**config.mk**
```make
export PLATFORM = ihp-sg13g2
export DESIGN_NAME = psc_trigger_receiver_flat
export DESIGN_NICKNAME = d
export VERILOG_FILES = /design/src/rtl/psc_pkg.sv /design/src/rtl/psc_trigger_receiver_if.sv /design/src/rtl/psc_bit_sync.sv /design/src/rtl/psc_trigger_receiver.sv /design/src/flat_wrapper.sv
export SDC_FILE = /design/constraint.sdc
export NUM_CORES = 1
export LEC_CHECK = 0
export CORE_ASPECT_RATIO = 0.8
export CORE_UTILIZATION = 55
export DETAILED_ROUTE_END_ITERATION = 10
export DONT_BUFFER_PORTS = 1
export PLACE_DENSITY = 0.85
export SYNTH_ARGS = -nofsm -noshare
export SYNTH_HDL_FRONTEND = slang
export SYNTH_SLANG_ARGS = --single-unit
```
**constraint.sdc**
```tcl
create_clock -name clk -period 1.15 [get_ports clk]
set_input_delay 0.1725 -clock clk [delete_from_list [all_inputs] [get_ports clk]]
set_output_delay 0.1725 -clock clk [all_outputs]
set_load 0.02 [all_outputs]
```
**src/rtl/psc_pkg.sv**
```systemverilog
// psc_pkg: frame definition shared by the PSC trigger link transmitter and receiver
package psc_pkg;
  localparam int FRAME_BITS = 10;
  localparam int DATA_BITS = 8;
  localparam logic START_LEVEL = 1'b0;
  localparam logic STOP_LEVEL = 1'b1;
  localparam logic [7:0] DEFAULT_TRIGGER_CODE = 8'hA5;
  typedef enum logic [1:0] {IDLE, START, DATA, STOP} rx_state_t;
endpackage

```
**src/rtl/psc_trigger_receiver_if.sv**
```systemverilog
// psc_trigger_receiver_if: serial line in, recovered byte stream and link status out
interface psc_trigger_receiver_if;
  logic psc_input;
  logic [7:0] rx_data;
  logic rx_valid;
  logic trigger_pulse;
  logic frame_error;
  logic link_up;
  logic [15:0] error_count;
  modport master (input psc_input, output rx_data, rx_valid, trigger_pulse, frame_error, link_up, error_count);
  modport slave (output psc_input, input rx_data, rx_valid, trigger_pulse, frame_error, link_up, error_count);
endinterface

```
**src/rtl/psc_bit_sync.sv**
```systemverilog
// psc_bit_sync: 2-flop synchronizer resetting to idle-high, with falling-edge detect
module psc_bit_sync (
  input  logic clk,
  input  logic reset,
  input  logic d,
  output logic q,
  output logic fall
);
  logic s1, s2, s3;
  always_ff @(posedge clk)
    if (reset) {s1, s2, s3} <= 3'b111;
    else {s1, s2, s3} <= {d, s1, s2};
  assign q = s2;
  assign fall = s3 & ~s2;
endmodule

```
**src/rtl/psc_trigger_receiver.sv**
```systemverilog
// psc_trigger_receiver: oversampling frame receiver with trigger decode and link health tracking
module psc_trigger_receiver
  import psc_pkg::*;
#(
  parameter int CLKS_PER_BIT = 5,
  parameter logic [7:0] TRIGGER_CODE = DEFAULT_TRIGGER_CODE,
  parameter int LINK_GOOD_FRAMES = 4,
  parameter int LINK_TIMEOUT = 100
) (
  input logic clk,
  input logic reset,
  psc_trigger_receiver_if.master bus
);
  localparam int PW = $clog2(CLKS_PER_BIT);
  localparam int SW = $clog2(LINK_TIMEOUT + 1);
  rx_state_t state, state_n;
  logic [PW-1:0] phase, phase_n;
  logic [2:0] bitcnt, bitcnt_n;
  logic [DATA_BITS-1:0] sh, sh_n;
  logic line, fall, tick, good, bad, timeout;
  logic [7:0] rx_data;
  logic rx_valid, trig, ferr, link;
  logic [3:0] gcnt;
  logic [SW-1:0] sil;
  logic [15:0] errc;
  psc_bit_sync u_sync (.clk(clk), .reset(reset), .d(bus.psc_input), .q(line), .fall(fall));
  assign tick = phase == '0;
  always_comb begin
    state_n = state;
    phase_n = tick ? phase : phase - 1'b1;
    bitcnt_n = bitcnt;
    sh_n = sh;
    good = 1'b0;
    bad = 1'b0;
    case (state)
      IDLE: begin
        bitcnt_n = '0;
        if (fall) begin
          phase_n = PW'(CLKS_PER_BIT / 2);
          state_n = START;
        end
      end
      START:
        if (tick) begin
          phase_n = PW'(CLKS_PER_BIT - 1);
          state_n = line == START_LEVEL ? DATA : IDLE;
        end
      DATA:
        if (tick) begin
          sh_n = {line, sh[DATA_BITS-1:1]};
          phase_n = PW'(CLKS_PER_BIT - 1);
          bitcnt_n = bitcnt + 1'b1;
          state_n = bitcnt == 3'(DATA_BITS - 1) ? STOP : DATA;
        end
      default:
        if (tick) begin
          // leave half a bit early so a back-to-back start edge is not missed
          good = line == STOP_LEVEL;
          bad = line != STOP_LEVEL;
          state_n = IDLE;
        end
    endcase
  end
  assign timeout = sil == SW'(LINK_TIMEOUT) && !rx_valid;
  always_ff @(posedge clk)
    if (reset) begin
      state <= IDLE;
      phase <= '0;
      bitcnt <= '0;
      sh <= '0;
      rx_data <= '0;
      rx_valid <= 1'b0;
      trig <= 1'b0;
      ferr <= 1'b0;
      gcnt <= '0;
      link <= 1'b0;
      sil <= '0;
      errc <= '0;
    end else begin
      state <= state_n;
      phase <= phase_n;
      bitcnt <= bitcnt_n;
      sh <= sh_n;
      rx_valid <= good;
      ferr <= bad;
      trig <= good && sh == TRIGGER_CODE;
      if (good) rx_data <= sh;
      sil <= rx_valid ? '0 : sil == SW'(LINK_TIMEOUT) ? sil : sil + 1'b1;
      if (ferr || timeout) begin
        gcnt <= '0;
        link <= 1'b0;
      end else if (rx_valid) begin
        gcnt <= gcnt == 4'(LINK_GOOD_FRAMES) ? gcnt : gcnt + 4'd1;
        link <= gcnt >= 4'(LINK_GOOD_FRAMES - 1);
      end
      errc <= ferr && errc != 16'hFFFF ? errc + 16'd1 : errc;
    end
  assign bus.rx_data = rx_data;
  assign bus.rx_valid = rx_valid;
  assign bus.trigger_pulse = trig;
  assign bus.frame_error = ferr;
  assign bus.link_up = link;
  assign bus.error_count = errc;
endmodule

```
**src/flat_wrapper.sv**
```systemverilog
// flat-port wrapper written by rule: the top's interface ports become plain ports
module psc_trigger_receiver_flat import psc_pkg::*;
#(
  parameter int CLKS_PER_BIT = 5,
  parameter logic [7:0] TRIGGER_CODE = DEFAULT_TRIGGER_CODE,
  parameter int LINK_GOOD_FRAMES = 4,
  parameter int LINK_TIMEOUT = 100
)
  (clk, reset, bus_psc_input, bus_rx_data, bus_rx_valid, bus_trigger_pulse, bus_frame_error, bus_link_up, bus_error_count);
  psc_trigger_receiver_if bus_i ();
  input logic clk;
  input logic reset;
  input wire logic [$bits(bus_i.psc_input)-1:0] bus_psc_input;
  output wire logic [$bits(bus_i.rx_data)-1:0] bus_rx_data;
  output wire logic [$bits(bus_i.rx_valid)-1:0] bus_rx_valid;
  output wire logic [$bits(bus_i.trigger_pulse)-1:0] bus_trigger_pulse;
  output wire logic [$bits(bus_i.frame_error)-1:0] bus_frame_error;
  output wire logic [$bits(bus_i.link_up)-1:0] bus_link_up;
  output wire logic [$bits(bus_i.error_count)-1:0] bus_error_count;
  assign bus_i.psc_input = bus_psc_input;
  assign bus_rx_data = bus_i.rx_data;
  assign bus_rx_valid = bus_i.rx_valid;
  assign bus_trigger_pulse = bus_i.trigger_pulse;
  assign bus_frame_error = bus_i.frame_error;
  assign bus_link_up = bus_i.link_up;
  assign bus_error_count = bus_i.error_count;
  psc_trigger_receiver #(.CLKS_PER_BIT(CLKS_PER_BIT), .TRIGGER_CODE(TRIGGER_CODE), .LINK_GOOD_FRAMES(LINK_GOOD_FRAMES), .LINK_TIMEOUT(LINK_TIMEOUT)) u_core (.clk(clk), .reset(reset), .bus(bus_i));
endmodule
```
### After elaboration in Yosys (flattened, before gate mapping)

Index checks and enable logic that the tools add are counted.

* ROM bits: 0
* input port bits: 3
* output and inout bits: 28
* register bits: 58
* word-level logic and storage cells: 68
* memories kept: 0
* latch bits: 0
* memory bits (writable): 0

* multiplexer cells: 15
* add/subtract/negate cells: 5
* div/mod/pow operators: 0
* eq/ne operators: 10
* shift operators: 0
* $lt $le $gt $ge: 1
* bitwise logic cells: 4
* reductions and logical operators: 18
* $mul: 0

Operator list (count)
* 16-bit by 1-bit adder with 16-bit output (second input constant): 1
* 16-bit != test (second input constant): 1
* 3-bit two-way mux: 4
* 3-bit one-hot mux with 2 select lines: 2
* 2-bit two-way mux: 5
* 8-bit equality test (second input constant): 1
* 7-bit by 1-bit adder with 7-bit output (second input constant): 1
* 7-bit equality test (second input constant): 1
* 2-bit by 1-bit != test with 1-bit output (second input constant): 3
* 2-bit one-hot mux with 3 select lines: 1
* 2-bit AND reduction: 3
* 2-bit OR reduction: 3
* 5-bit OR reduction: 1
* 4-bit by 1-bit adder with 4-bit output (second input constant): 1
* 4-bit by 3-bit equality test with 1-bit output (second input constant): 1
* 4-bit by 2-bit >= comparator with 1-bit output (second input constant): 1
* 4-bit AND reduction: 1
* 2-bit nonzero test: 2
* 3-bit by 1-bit adder with 3-bit output (second input constant): 1
* 3-bit equality test (second input constant): 1
* 1-bit logical AND: 3
* 3-bit logical NOT: 1
* 1-bit two-way mux: 3
* 1-bit NOT: 3
* 8 further kinds: 8

### Longest topological paths before layout

Gate-level depths: netlist of the first run.

* depth after elaboration: 4
* mapped depth: 5

### Cells and area by module

Synthesis of the first run repeated with hierarchy kept, for this count alone.

* cell total of the unflattened synthesis: 293
* area, all modules: 4984.2 sq um

Modules (own cells, without submodules)
* psc_trigger_receiver: sequential area each 2694.4 sq um, area an instance 4793.6 sq um, cells each 285, times used 1
* psc_bit_sync: sequential area each 147.0 sq um, area an instance 190.5 sq um, cells each 8, times used 1

### Least setup slack after synthesis of the first run

Ideal clock, no wire load.

* kind: reg2reg
* from: register u_core.ferr (netlist: u_core.bus.frame_error)
* to: register u_core.errc[10] (netlist: u_core.bus.error_count[10])
* data required time: 1.028 ns
* slack: -0.002 ns
* period minus slack after synthesis: 1.152 ns
* path buffers: 1
* data arrival time: 1.031 ns
* cell stages (with the launch flop): 6
* cells stage by stage: dfrbpq_1 -> and3_1 -> buf_2 -> nand3_1 -> nor4_1 -> mux2_1

* word-level cells in the longest chain between the ends: 1

Ends and longest elaborated chain
* from (decl): line psc_trigger_receiver.sv:22 `logic rx_valid, trig, ferr, link;`
* from (signal assigned): line psc_trigger_receiver.sv:74 `ferr <= 1'b0;`
* from (signal assigned): line psc_trigger_receiver.sv:85 `ferr <= bad;`
* 1-bit logical AND: line psc_trigger_receiver.sv:96 `errc <= ferr && errc != 16'hFFFF ? errc + 16'd1 : errc;`
* to (signal assigned): line psc_trigger_receiver.sv:96
* to (decl): line psc_trigger_receiver.sv:25 `logic [15:0] errc;`

No other way between the ends.
A chain may end at the register's enable or synchronous reset.

### Final worst setup path of the first run

* from: register u_core.phase[0]
* to: register u_core.rx_data[6] (netlist: u_core.bus.rx_data[6])

* word-level cells in the longest chain between the ends: 3

Ends and longest elaborated chain
* from (decl): line psc_trigger_receiver.sv:17 `logic [PW-1:0] phase, phase_n;`
* from (signal assigned): line psc_trigger_receiver.sv:81 `phase <= phase_n;`
* 3-bit logical NOT: line psc_trigger_receiver.sv:27 `assign tick = phase == '0;`
* 1-bit two-way mux: line psc_trigger_receiver.sv:56 `if (tick) begin`
* 1-bit two-way mux: line psc_trigger_receiver.sv:35 `case (state)`
* to (signal assigned): line psc_trigger_receiver.sv:87 `if (good) rx_data <= sh;`
* to (decl): line psc_trigger_receiver.sv:21 `logic [7:0] rx_data;`

No other way between the ends.

==> impl_results.md, run 1 <==
* Hpwl dp at 5690 um
* FP Rows at 22
* Initial Util at roughly 57%
* RSZ-0062 raised after global routing: no
* Worst vdd ir at 0.00685 V
* Routed wire length at 8260 um
* CP Data Arrival Time at 1.27 ns
* Core Footprint at 8820 um^2
* Failing checks: max-fanout violations
* Xor and xnor area share after synthesis at under 10%
* Yosys cell types at 27
* Setup crit start kind: register
* Clock Latency Late Sink at 0.33 ns
* Cell with the most instances after synthesis: dfrbpq_1
* Period Utilization, post-route at 92.2%
* Commonest cells in the netlist: 58 x dfrbpq_1, 45 x nand2_1, 37 x nor2_1
* Worst Skew at 0.00306 ns
* DRC violations left at 0
* Clock Sinks at between 50 and 60
* Cell depth of the worst flop-to-flop path at 5
* Gr usage total at 6.93%
* Cells taking the most area after synthesis: dfrbpq_1 57%, nand2_1 6.5%, a21oi_1 5.8%, nor2_1 5.4%, mux2_1 3.3%
* Worst setup EP type: register
* N_diodes at 0
* Filler cells at 411
* Post-Route Utilization at approximately 69%
* Worst path max stage delay at 0.21 ns
* Post-DRT Antenna Nets at 0
* Slew Limit Fails at 0
* Sequential share of the synthesized area at between 50% and 60%
* Sum Neg Setup Slack at 0 ns
* # H-tree levels at 4
* Power Density at 743 nW/um^2
* Post-synthesis compound-gate area fraction at 7.67%
* Pin count of the biggest net entering global routing at 33
* Max-fanout violation count at 1
* First-pass GRT wire length at 12900 um
* Final Hold Viols at 0
* Via count at 2213
* Post-synthesis mux area share at 3.26%
* Final min period at between 1 and 1.5 ns
* Run status: finished, violations left
* Vias in the first global route at 2160
* Root Driver: buf_4
* Max-cap violations at 0
* Pleak at between 200 and 250 nW
* Routability Congestion at 0.469
* Setup Viol. Count Final at 0
* Worst slew pin tran at 0.417 ns
* # Taps at 0
* Simple-Gate Fraction of Synth Area at between 20% and 30%
* Post-synth top area share at 56.7%
* Yosys reg bits at 58
* Max stage delay cell, worst path: dfrbpq_1
* Maximum clock insertion buffer count at 2
* Clock slew at reported path FFs at 0.03 ns
* Yosys warnings at 1
* Max FO, Critical Path at 8
* Top_reg_cell synth: dfrbpq_1
* DRT iter0 DRCs at around 110
* Drt via density at 5.56
* Die W at 142 um
* Hold crit path type: in2reg
* Post-Layout Cell Count at around 400
* Hold Crit Depth at 2
* Mapped cell area at 5010 um^2
* CTS tree: done
* Share of cells above drive strength 1 at between 6 and 7%
* Area Overhead vs Synth at 21.2%
* Boundary pin count at 31
* WL/cell at 20.8 um
* Antenna violations before repair at 0
* Inst Count DP at roughly 370
* Worst rel slew slack at around 83%
* GRT overflow at 0
* Num CTS Buffers at 17
* WP data required at 1.36 ns
* Final net count at 397
* Largest family of logic cells by synthesized area: simple AND/OR/NAND/NOR gates
* Post-Synthesis Cells at roughly 290
* Leading area contributor after synthesis: dfrbpq_1
* DRT Pass-1 Iters at 4
* Port bufs at 0
* Fmax at 0.944 GHz
* Chip height at 120 um
* Crit-path cells: nor3_2 -> nand4_1 -> buf_1 -> nand2_1 -> a21oi_1
* Critical path class: reg2reg
* Total power draw at 0.00452 W
* Syn Area/Cell at 17.2 um^2
* Full die area at between 15000 and 20000 um^2
==> per-stage QoR <==
step,cell area [um^2],hold slack [ns],setup slack (ns)
2_1_floorplan,5430,0.266,0.00897
3_3_place_gp,5550,0.250,0.0605
3_5_place_dp,5550,0.250,0.0534
4_1_cts,6000,0.0109,0.0451
5_1_grt,6080,-0.00178,0.00100
6_report,6080,0.00424,0.0903
==> per-layer routing <==
| layer | global-route usage (%) | routed length [um] | up-vias |
|---|---|---|---|
| Metal1 | - | - | 1191 |
| Metal2 | 18.4 | 4590 | 984 |
| Metal3 | 10.3 | 3550 | 38 |
| Metal4 | 0 | 125 | 0 |
| Metal5 | 0 | 0 | - |
==> where the power goes <==
| part | total, W | switching [W] | internal [W] |
|---|---|---|---|
| registers | 0.00276 | 0.0000169 | 0.00275 |
| logic | 0.000105 | 0.0000728 | 0.0000318 |
| clock network | 0.00165 | 0.000589 | 0.00106 |
| total | 0.00452 | 0.000679 | 0.00384 |
==> final cells by class <==
class                   instances  area, um^2  share of cell area, %
flip-flops and latches         58        2840                   46.7
multi-input cells             211        2030                   33.4
tie cells                      58         421                   6.93
clock buffers                  17         392                   6.45
repair buffers                 39         314                   5.16
inverters                       9        49.0                  0.806
clock inverters                 6        32.7                  0.537
==> cells in the final DEF (no fill, tap or decap), drive strengths merged, types with 8 or more instances in the layout <==
master,n
nor2,37
nand2,45
nor2b,8
tiehi,58
inv,15
o21ai,9
nor3,12
nand3,11
buf,54
dfrbpq,58
a21oi,32
xor2,8
mux2,9
==> registers in the layout, indices dropped and copies added (netlist names), 2 cells and up <==
signal,cells
u_core.phase,3
u_core.bus.error_count,16
u_core.bitcnt,3
u_core.sh,8
u_core.gcnt,4
u_core.state,2
u_core.sil,7
u_core.bus.rx_data,8
==> what timing repair did <==
item                                    4_1_cts  5_1_grt
hold buffers                                  2        0
resized for setup                             0        3
setup buffers                                 0        2
endpoints found under the hold margin        33        0
endpoints found under the setup margin        0       10
==> final timing paths <==
path	start	endpoint	slack [ns]
setup / recovery	u_core.phase[0]	u_core.bus.rx_data[6]	0.09
hold / removal	reset	u_core.bus.error_count[10]	0.004
setup reg to reg	u_core.phase[0]	u_core.bus.rx_data[6]	0.09
hold reg to reg	u_core.u_sync.s1	u_core.u_sync.q	0.29
==> worst max-delay path: cells and delay by family (launching register included) <==
kind / cells / cell delay [ns]
AO/OA/AOI/OAI: 1 / 0.07
AND/OR/NAND/NOR: 3 / 0.46
flip-flops: 1 / 0.21
buffers and inverters: 1 / 0.19
==> cell families (layout without fill, tap and decap cells) <==
group,after synthesis,after routing
AOI/OAI and AO/OA,42,42
xor gates and xnor gates,10,10
buffers and inverters,22,71
DFF,58,58
muxes,9,9
other,1,58
and+or+nand+nor,150,150
Power figures use the tool's default switching activity.
==> run 2: changes to the inputs <==
--- a/config.mk
+++ b/config.mk
@@ -5,6 +5,7 @@
 export SDC_FILE = /design/constraint.sdc
 export NUM_CORES = 1
 export LEC_CHECK = 0
+export ABC_AREA = 1
 export CORE_ASPECT_RATIO = 0.8
 export CORE_UTILIZATION = 55
 export DETAILED_ROUTE_END_ITERATION = 10
==> impl_results.md, run 2 <==
* Leading area contributor after synthesis: dfrbpq_1
* Pleak at 193 nW
* Switching power share of the total at between 10% and 20%
* Max-cap violations at 0
* DRT Pass-1 Iters at 4
* Post-DRT Antenna Nets at 0
* Sum Neg Setup Slack at -6.95 ns
* Pre-CTS WS at -0.315 ns
* # H-tree levels at 4
* Yosys warnings at 1
* Worst setup EP type: register
* Worst Skew at 0.00547 ns
* Clock slew at reported path FFs at 0.03 ns
* Int Pwr at slightly below 0.004 W
* Failing checks: max-fanout violations, negative setup slack
* Final net count at 452
* Worst hold start: reset
* Drt via density at 5.44
* Max FO, Critical Path at 8
* Max stage delay cell, worst path: dfrbpq_2
* Power Density at 727 nW/um^2
* Worst vdd ir at 0.00530 V
* Critical path class: reg2reg
* Cell with the most instances after synthesis: dfrbpq_1
* DRT iter0 DRCs at 191
* Final Hold Viols at 0
* Initial Util at 56.6%
* Final min period at about 1.6 ns
* Num CTS Buffers at 17
* Clock power share at 37.3%
* Worst rel slew slack at 90.7%
* N_diodes at 0
* Area Overhead vs Synth at 29.1%
* Core Footprint at 8820 um^2
* Cell family with most CP delay: simple AND/OR/NAND/NOR gates
* Pin count of the biggest net entering global routing at 17
* CTS tree: done
* Run status: finished, violations left
* GRT overflow at 0
* Top_reg_cell synth: dfrbpq_1
* Port bufs at 0
* Vias in the first global route at roughly 2400
* Crit-path cells: nand2_2 -> nor3_2 -> nand4_1 -> nor3_2 -> nand3_1 -> nor3_2 -> nand3_1 -> buf_4 -> nand2_2 -> nor2b_1 -> nor3_1
* Yosys reg bits at just under 60
* # Taps at 0
* Setup crit start kind: register
* Post-Synthesis Cells at 313
* Period Utilization, post-route at 141%
* WP buf/inv at 1
* Sw power at 0.000722 W
* Largest register FFs at 16
* Hpwl dp at 5930 um
* Post-Route Utilization at 73.0%
* Via count at around 2500
* Final worst setup slack at -0.470 ns
* Routed wire length at 9200 um
* R2r setup slk at -0.47 ns
* DRC violations left at 0
* Combinational share of power at 3.2%
* Total power draw at ~0.0047 W
* R2r startpoint: u_core.bus.error_count[1]
* FP Rows at 22
* Slew Limit Fails at 0
* Setup Viol. Count Final at 16
* Hold Crit Depth at 3
* Worst Hold Endpoint: u_core.sh[6]
* Share of cells above drive strength 1 at 12.6%
* First-pass GRT wire length at 14500 um
* Commonest cells after routing, fill and taps aside: 71 x buf_1, 58 x tiehi, 55 x inv_1
* Mapped cell area at between 4000 and 5000 um^2
* Hold crit path type: in2reg
* Yosys cell types at 26
* Worst path max stage delay at approximately 0.19 ns
* RSZ-0062 raised after global routing: yes
* Post-synth top area share at 56.9%
* Gr usage total at 7.75%
* Clock Sinks at 58
* Worst slew pin tran at 0.234 ns
* Worst R2R End: u_core.bus.error_count[13]
* Max-fanout violation count at 1
* Boundary pin count at 31
* Cell depth of the worst flop-to-flop path at 11
* Root Driver: buf_4
* Clock Latency Late Sink at approximately 0.33 ns
* CP Data Arrival Time at 1.81 ns
* Commonest cells in the netlist: 58 x dfrbpq_1, 50 x inv_1, 36 x a21oi_1, 36 x nand2_1, 29 x nor2_1
* Routability Congestion at 0.463
* Chip height at 120 um
* Fmax at 0.617 GHz
* Filler cells at 354
* Sequential Power Share at 59.5%
* Cells taking the most area after synthesis: dfrbpq_1 57%, a21oi_1 6.5%, inv_1 5.5%, nand2_1 5.2%, nor2_1 4.2%
* Maximum clock insertion buffer count at 2
* Die W at approximately 140 um
* Antenna violations before repair at 0
* WL/cell at about 20 um
* Full die area at 17000 um^2
* Most common cell after layout, fill and taps aside: buf_1
* CP dominant cell by count: nor3_2
* WP data required at 1.35 ns
* Post-route cell area at 6440 um^2
* Sequential share of the synthesized area at 56.9%
* Syn Area/Cell at roughly 16 um^2
* Placed cell areas at between 5000 and 6000 um^2
## run 2: worst max path at each step
stage / start / endpoint / cells past startpoint
final: u_core.bus.error_count[1] / u_core.bus.error_count[13] / 11
after global routing: u_core.bus.error_count[1] / u_core.bus.error_count[13] / 11
after CTS: u_core.bus.error_count[1] / u_core.bus.error_count[8] / 12
after detailed placement: u_core.bus.error_count[3] / u_core.bus.error_count[8] / 12
after global placement: u_core.bus.error_count[3] / u_core.bus.error_count[0] / 11
after floorplan: u_core.bus.error_count[1] / u_core.bus.error_count[0] / 11
## run 2: logic make-up (layout without fill, tap and decap cells)
group                     after synthesis  in the layout  share of synthesized area [%]
other                                   1             58                          0.145
AOI/OAI and AO/OA                      64             64                           12.1
and+or+nand+nor                       121            121                           20.4
DFF                                    58             58                           56.9
xor gates and xnor gates                7              7                           2.04
buffers and inverters                  62            154                           8.40
## run 2: power groups by stage
stage               logic, W  registers (W)  clock network [W]
floorplan           0.000104        0.00280                  0
global placement    0.000112        0.00281                  0
detailed placement  0.000119        0.00281                  0
CTS                 0.000130        0.00278            0.00177
global route        0.000173        0.00278            0.00188
finish              0.000151        0.00278            0.00175
## run 2: final cells by class
class / count / area (um^2) / area share [%]
tie: 58 / 421 / 6.54
clock buffer: 26 / 457 / 7.10
inverter: 51 / 281 / 4.37
timing repair buffer: 71 / 586 / 9.10
clock inverter: 6 / 32.7 / 0.507
multi-input combinational: 192 / 1810 / 28.2
sequential: 58 / 2850 / 44.2
## run 2: worst reg2reg max path, delay by kind of cell, from the launching register on
family / cells / stage delay [ns]
buf+inv: 1 / 0.13
simple gates: 10 / 1.17
flops: 1 / 0.19
## run 2: routing by layer
layer   vias up  part of all wire, %  wire length (um)  global-route usage (%)
Metal5        -                    0                 0                       0
Metal4        0                  7.2               666                   0.892
Metal3      105                   37              3420                    10.4
Metal2     1109                   56              5110                    21.2
Metal1     1297                    -                 -                       -
## run 2: per-stage QoR
step / hold slack (ns) / instances
2_1_floorplan: 0.251 / 370
3_3_place_gp: 0.242 / 398
3_5_place_dp: 0.241 / 398
4_1_cts: 0.0560 / 457
5_1_grt: 0.0624 / 462
6_report: 0.0590 / 462
## run 2: repair_timing
action	CTS	global route
pin swaps	5	10
setup buffers	27	4
endpoints found under the hold margin	17	0
hold buffers	2	0
endpoints found under the setup margin	16	30
gates resized for setup	7	18
==> run 3: changes to the inputs <==
--- a/config.mk
+++ b/config.mk
@@ -7,10 +7,11 @@
 export LEC_CHECK = 0
 export ABC_AREA = 1
 export CORE_ASPECT_RATIO = 0.8
-export CORE_UTILIZATION = 55
+export CORE_UTILIZATION = 61
+export CTS_CLUSTER_SIZE = 6
 export DETAILED_ROUTE_END_ITERATION = 10
 export DONT_BUFFER_PORTS = 1
-export PLACE_DENSITY = 0.85
+export PLACE_DENSITY = 0.92
 export SYNTH_ARGS = -nofsm -noshare
 export SYNTH_HDL_FRONTEND = slang
 export SYNTH_SLANG_ARGS = --single-unit
==> impl_results.md, run 3 (synthesized netlist as in run 2, its figures left out) <==
* Initial Util at 62.4%
* Setup crit start kind: register
* Num CTS Buffers at 17
* CTS tree: done
* Worst path max stage delay at 0.20 ns
* Most common cell after layout, fill and taps aside: buf_1
* Clock slew at reported path FFs at 0.03 ns
* Power Density at around 730 nW/um^2
* Hold-fix buffer count after cts at 2
* Period Utilization, post-route at 144%
* Root Driver: buf_4
* Gr usage total at 9.25%
* Total power draw at 0.00471 W
* Core Footprint at 8000 um^2
* Worst slew pin tran at 0.225 ns
* Drt via density at 5.83
* Run status: finished, violations left
* Maximum clock insertion buffer count at 2
* Worst rel slew slack at between 90 and 100%
* Setup Viol. Count Final at 16
* Max-cap violations at 0
* Max-fanout violation count at 1
* Antenna violations before repair at 0
* Post-Route Utilization at 80.5%
* Clock Latency Late Sink at 0.34 ns
* Final min period at 1.66 ns
* Filler cells at 267
* R2r setup slk at -0.51 ns
* Worst vdd ir at 0.00491 V
* R2r startpoint: u_core.bus.error_count[0]
* Sum Neg Setup Slack at -7.60 ns
* # Taps at 0
* Worst Skew at 0.0121 ns
* Full die area at 15800 um^2
* Area Overhead vs Synth at 29.0%
* Worst setup EP type: register
* Largest register FFs at 16
* Port bufs at 0
* Cell family with most CP delay: simple AND/OR/NAND/NOR gates
* Hold crit path type: in2reg
* DRT Pass-1 Iters at 5
* Die W at 136 um
* Worst hold start: reset
* Final worst setup slack at -0.509 ns
* Vias in the first global route at 2390
* Pin count of the biggest net entering global routing at 19
* RSZ-0062 raised after global routing: yes
* Crit-path cells: nand2_2 -> nor3_2 -> nand4_1 -> nor3_2 -> nand3_1 -> nor3_2 -> nand3_1 -> buf_4 -> buf_8 -> nand3_1 -> nand2_2 -> nor2_2
* First-pass GRT wire length at 15900 um
* Failing checks: negative hold slack, max-fanout violations, negative setup slack
* Clock Sinks at 58
* Fmax at around 0.6 GHz
* WP buf/inv at 2
* N_diodes at 0
* DRC violations left at 0
* Cell depth of the worst flop-to-flop path at 12
* Max FO, Critical Path at 6
* Final Hold Viols at 15
* Final net count at around 450
* Worst Hold Endpoint: u_core.bus.error_count[10]
* Routed wire length at 10600 um
* Hold slack at -0.111 ns
* Hold Crit Depth at 1
* WL/cell at 23.3 um
* Hpwl dp at 6280 um
* Commonest cells after routing, fill and taps aside: 64 x buf_1, 58 x tiehi, 54 x inv_1
* Share of cells above drive strength 1 at 13.8%
* Boundary pin count at 31
* Post-DRT Antenna Nets at 0
* # H-tree levels at 4
* DRT iter0 DRCs at 319
* Via count at 2657
* Pleak at 146 nW
* Critical path class: reg2reg
* GRT overflow at 0
* Worst R2R End: u_core.bus.error_count[6]
* Chip height at 116 um
* WP data required at around 1.4 ns
* FP Rows at 21
* Slew Limit Fails at 0
* CP Data Arrival Time at 1.88 ns
* Routability Congestion at 0.448
* Max stage delay cell, worst path: nand4_1
==> run 3: stage by stage <==
| step | area, um^2 | cells | worst slack, ns |
|---|---|---|---|
| detailed placement | 5580 | 399 | -0.342 |
| finish | 6440 | 456 | -0.509 |
| global placement | 5580 | 399 | -0.254 |
| floorplan | 5410 | 370 | -0.301 |
| CTS | 6260 | 447 | -0.308 |
| global route | 6440 | 456 | -0.580 |
==> run 3: worst max-delay path by stage <==
stage | startpoint | to | slack (ns) | depth (start not counted)
after global routing | u_core.bus.error_count[1] | u_core.bus.error_count[3] | -0.58 | 12
final | u_core.bus.error_count[0] | u_core.bus.error_count[6] | -0.51 | 12
after detailed placement | u_core.bus.error_count[3] | u_core.bus.error_count[3] | -0.34 | 12
after global placement | u_core.bus.error_count[3] | u_core.bus.error_count[6] | -0.25 | 12
after floorplan | u_core.bus.error_count[1] | u_core.bus.error_count[0] | -0.30 | 11
after CTS | u_core.bus.error_count[1] | u_core.bus.error_count[3] | -0.31 | 12
==> run 3: final cells by class <==
| type | count | area, um^2 | area share (%) |
|---|---|---|---|
| timing repair buffer | 67 | 582 | 9.05 |
| inverter | 51 | 283 | 4.40 |
| tie | 58 | 421 | 6.54 |
| clock buffer | 24 | 443 | 6.88 |
| clock inverter | 6 | 32.7 | 0.507 |
| sequential | 58 | 2850 | 44.3 |
| multi-input combinational | 192 | 1830 | 28.4 |
==> run 3: worst reg2reg max path: stages (launching register included) <==
cell	delay, ns
dfrbpq_2	0.19
nand2_2	0.06
nor3_2	0.12
nand4_1	0.20
nor3_2	0.13
nand3_1	0.15
nor3_2	0.13
nand3_1	0.14
buf_4	0.15
buf_8	0.09
nand3_1	0.07
nand2_2	0.07
nor2_2	0.05
==> run 3: power breakdown <==
group	switching (W)	total [W]	internal, W
clock network	0.000622	0.00175	0.00113
logic	0.000116	0.000169	0.0000527
registers	0.0000206	0.00279	0.00277
total	0.000759	0.00471	0.00395
==> run 3: layer usage <==
metal | wire, um | part of all wire [%] | vias to the layer above | track usage (%)
Metal1 | - | - | 1284 | -
Metal2 | 5770 | 54 | 1191 | 26.4
Metal3 | 3770 | 35 | 178 | 11.5
Metal4 | 1060 | 9.9 | 4 | 0.598
Metal5 | 40 | 0.38 | - | 0
==> run 3: repair_timing <==
item | in CTS | in global routing
pin swaps | 4 | 12
setup buffers | 16 | 9
endpoints found under the hold margin | 17 | 15
resized for setup | 13 | 22
endpoints found under the setup margin | 17 | 23
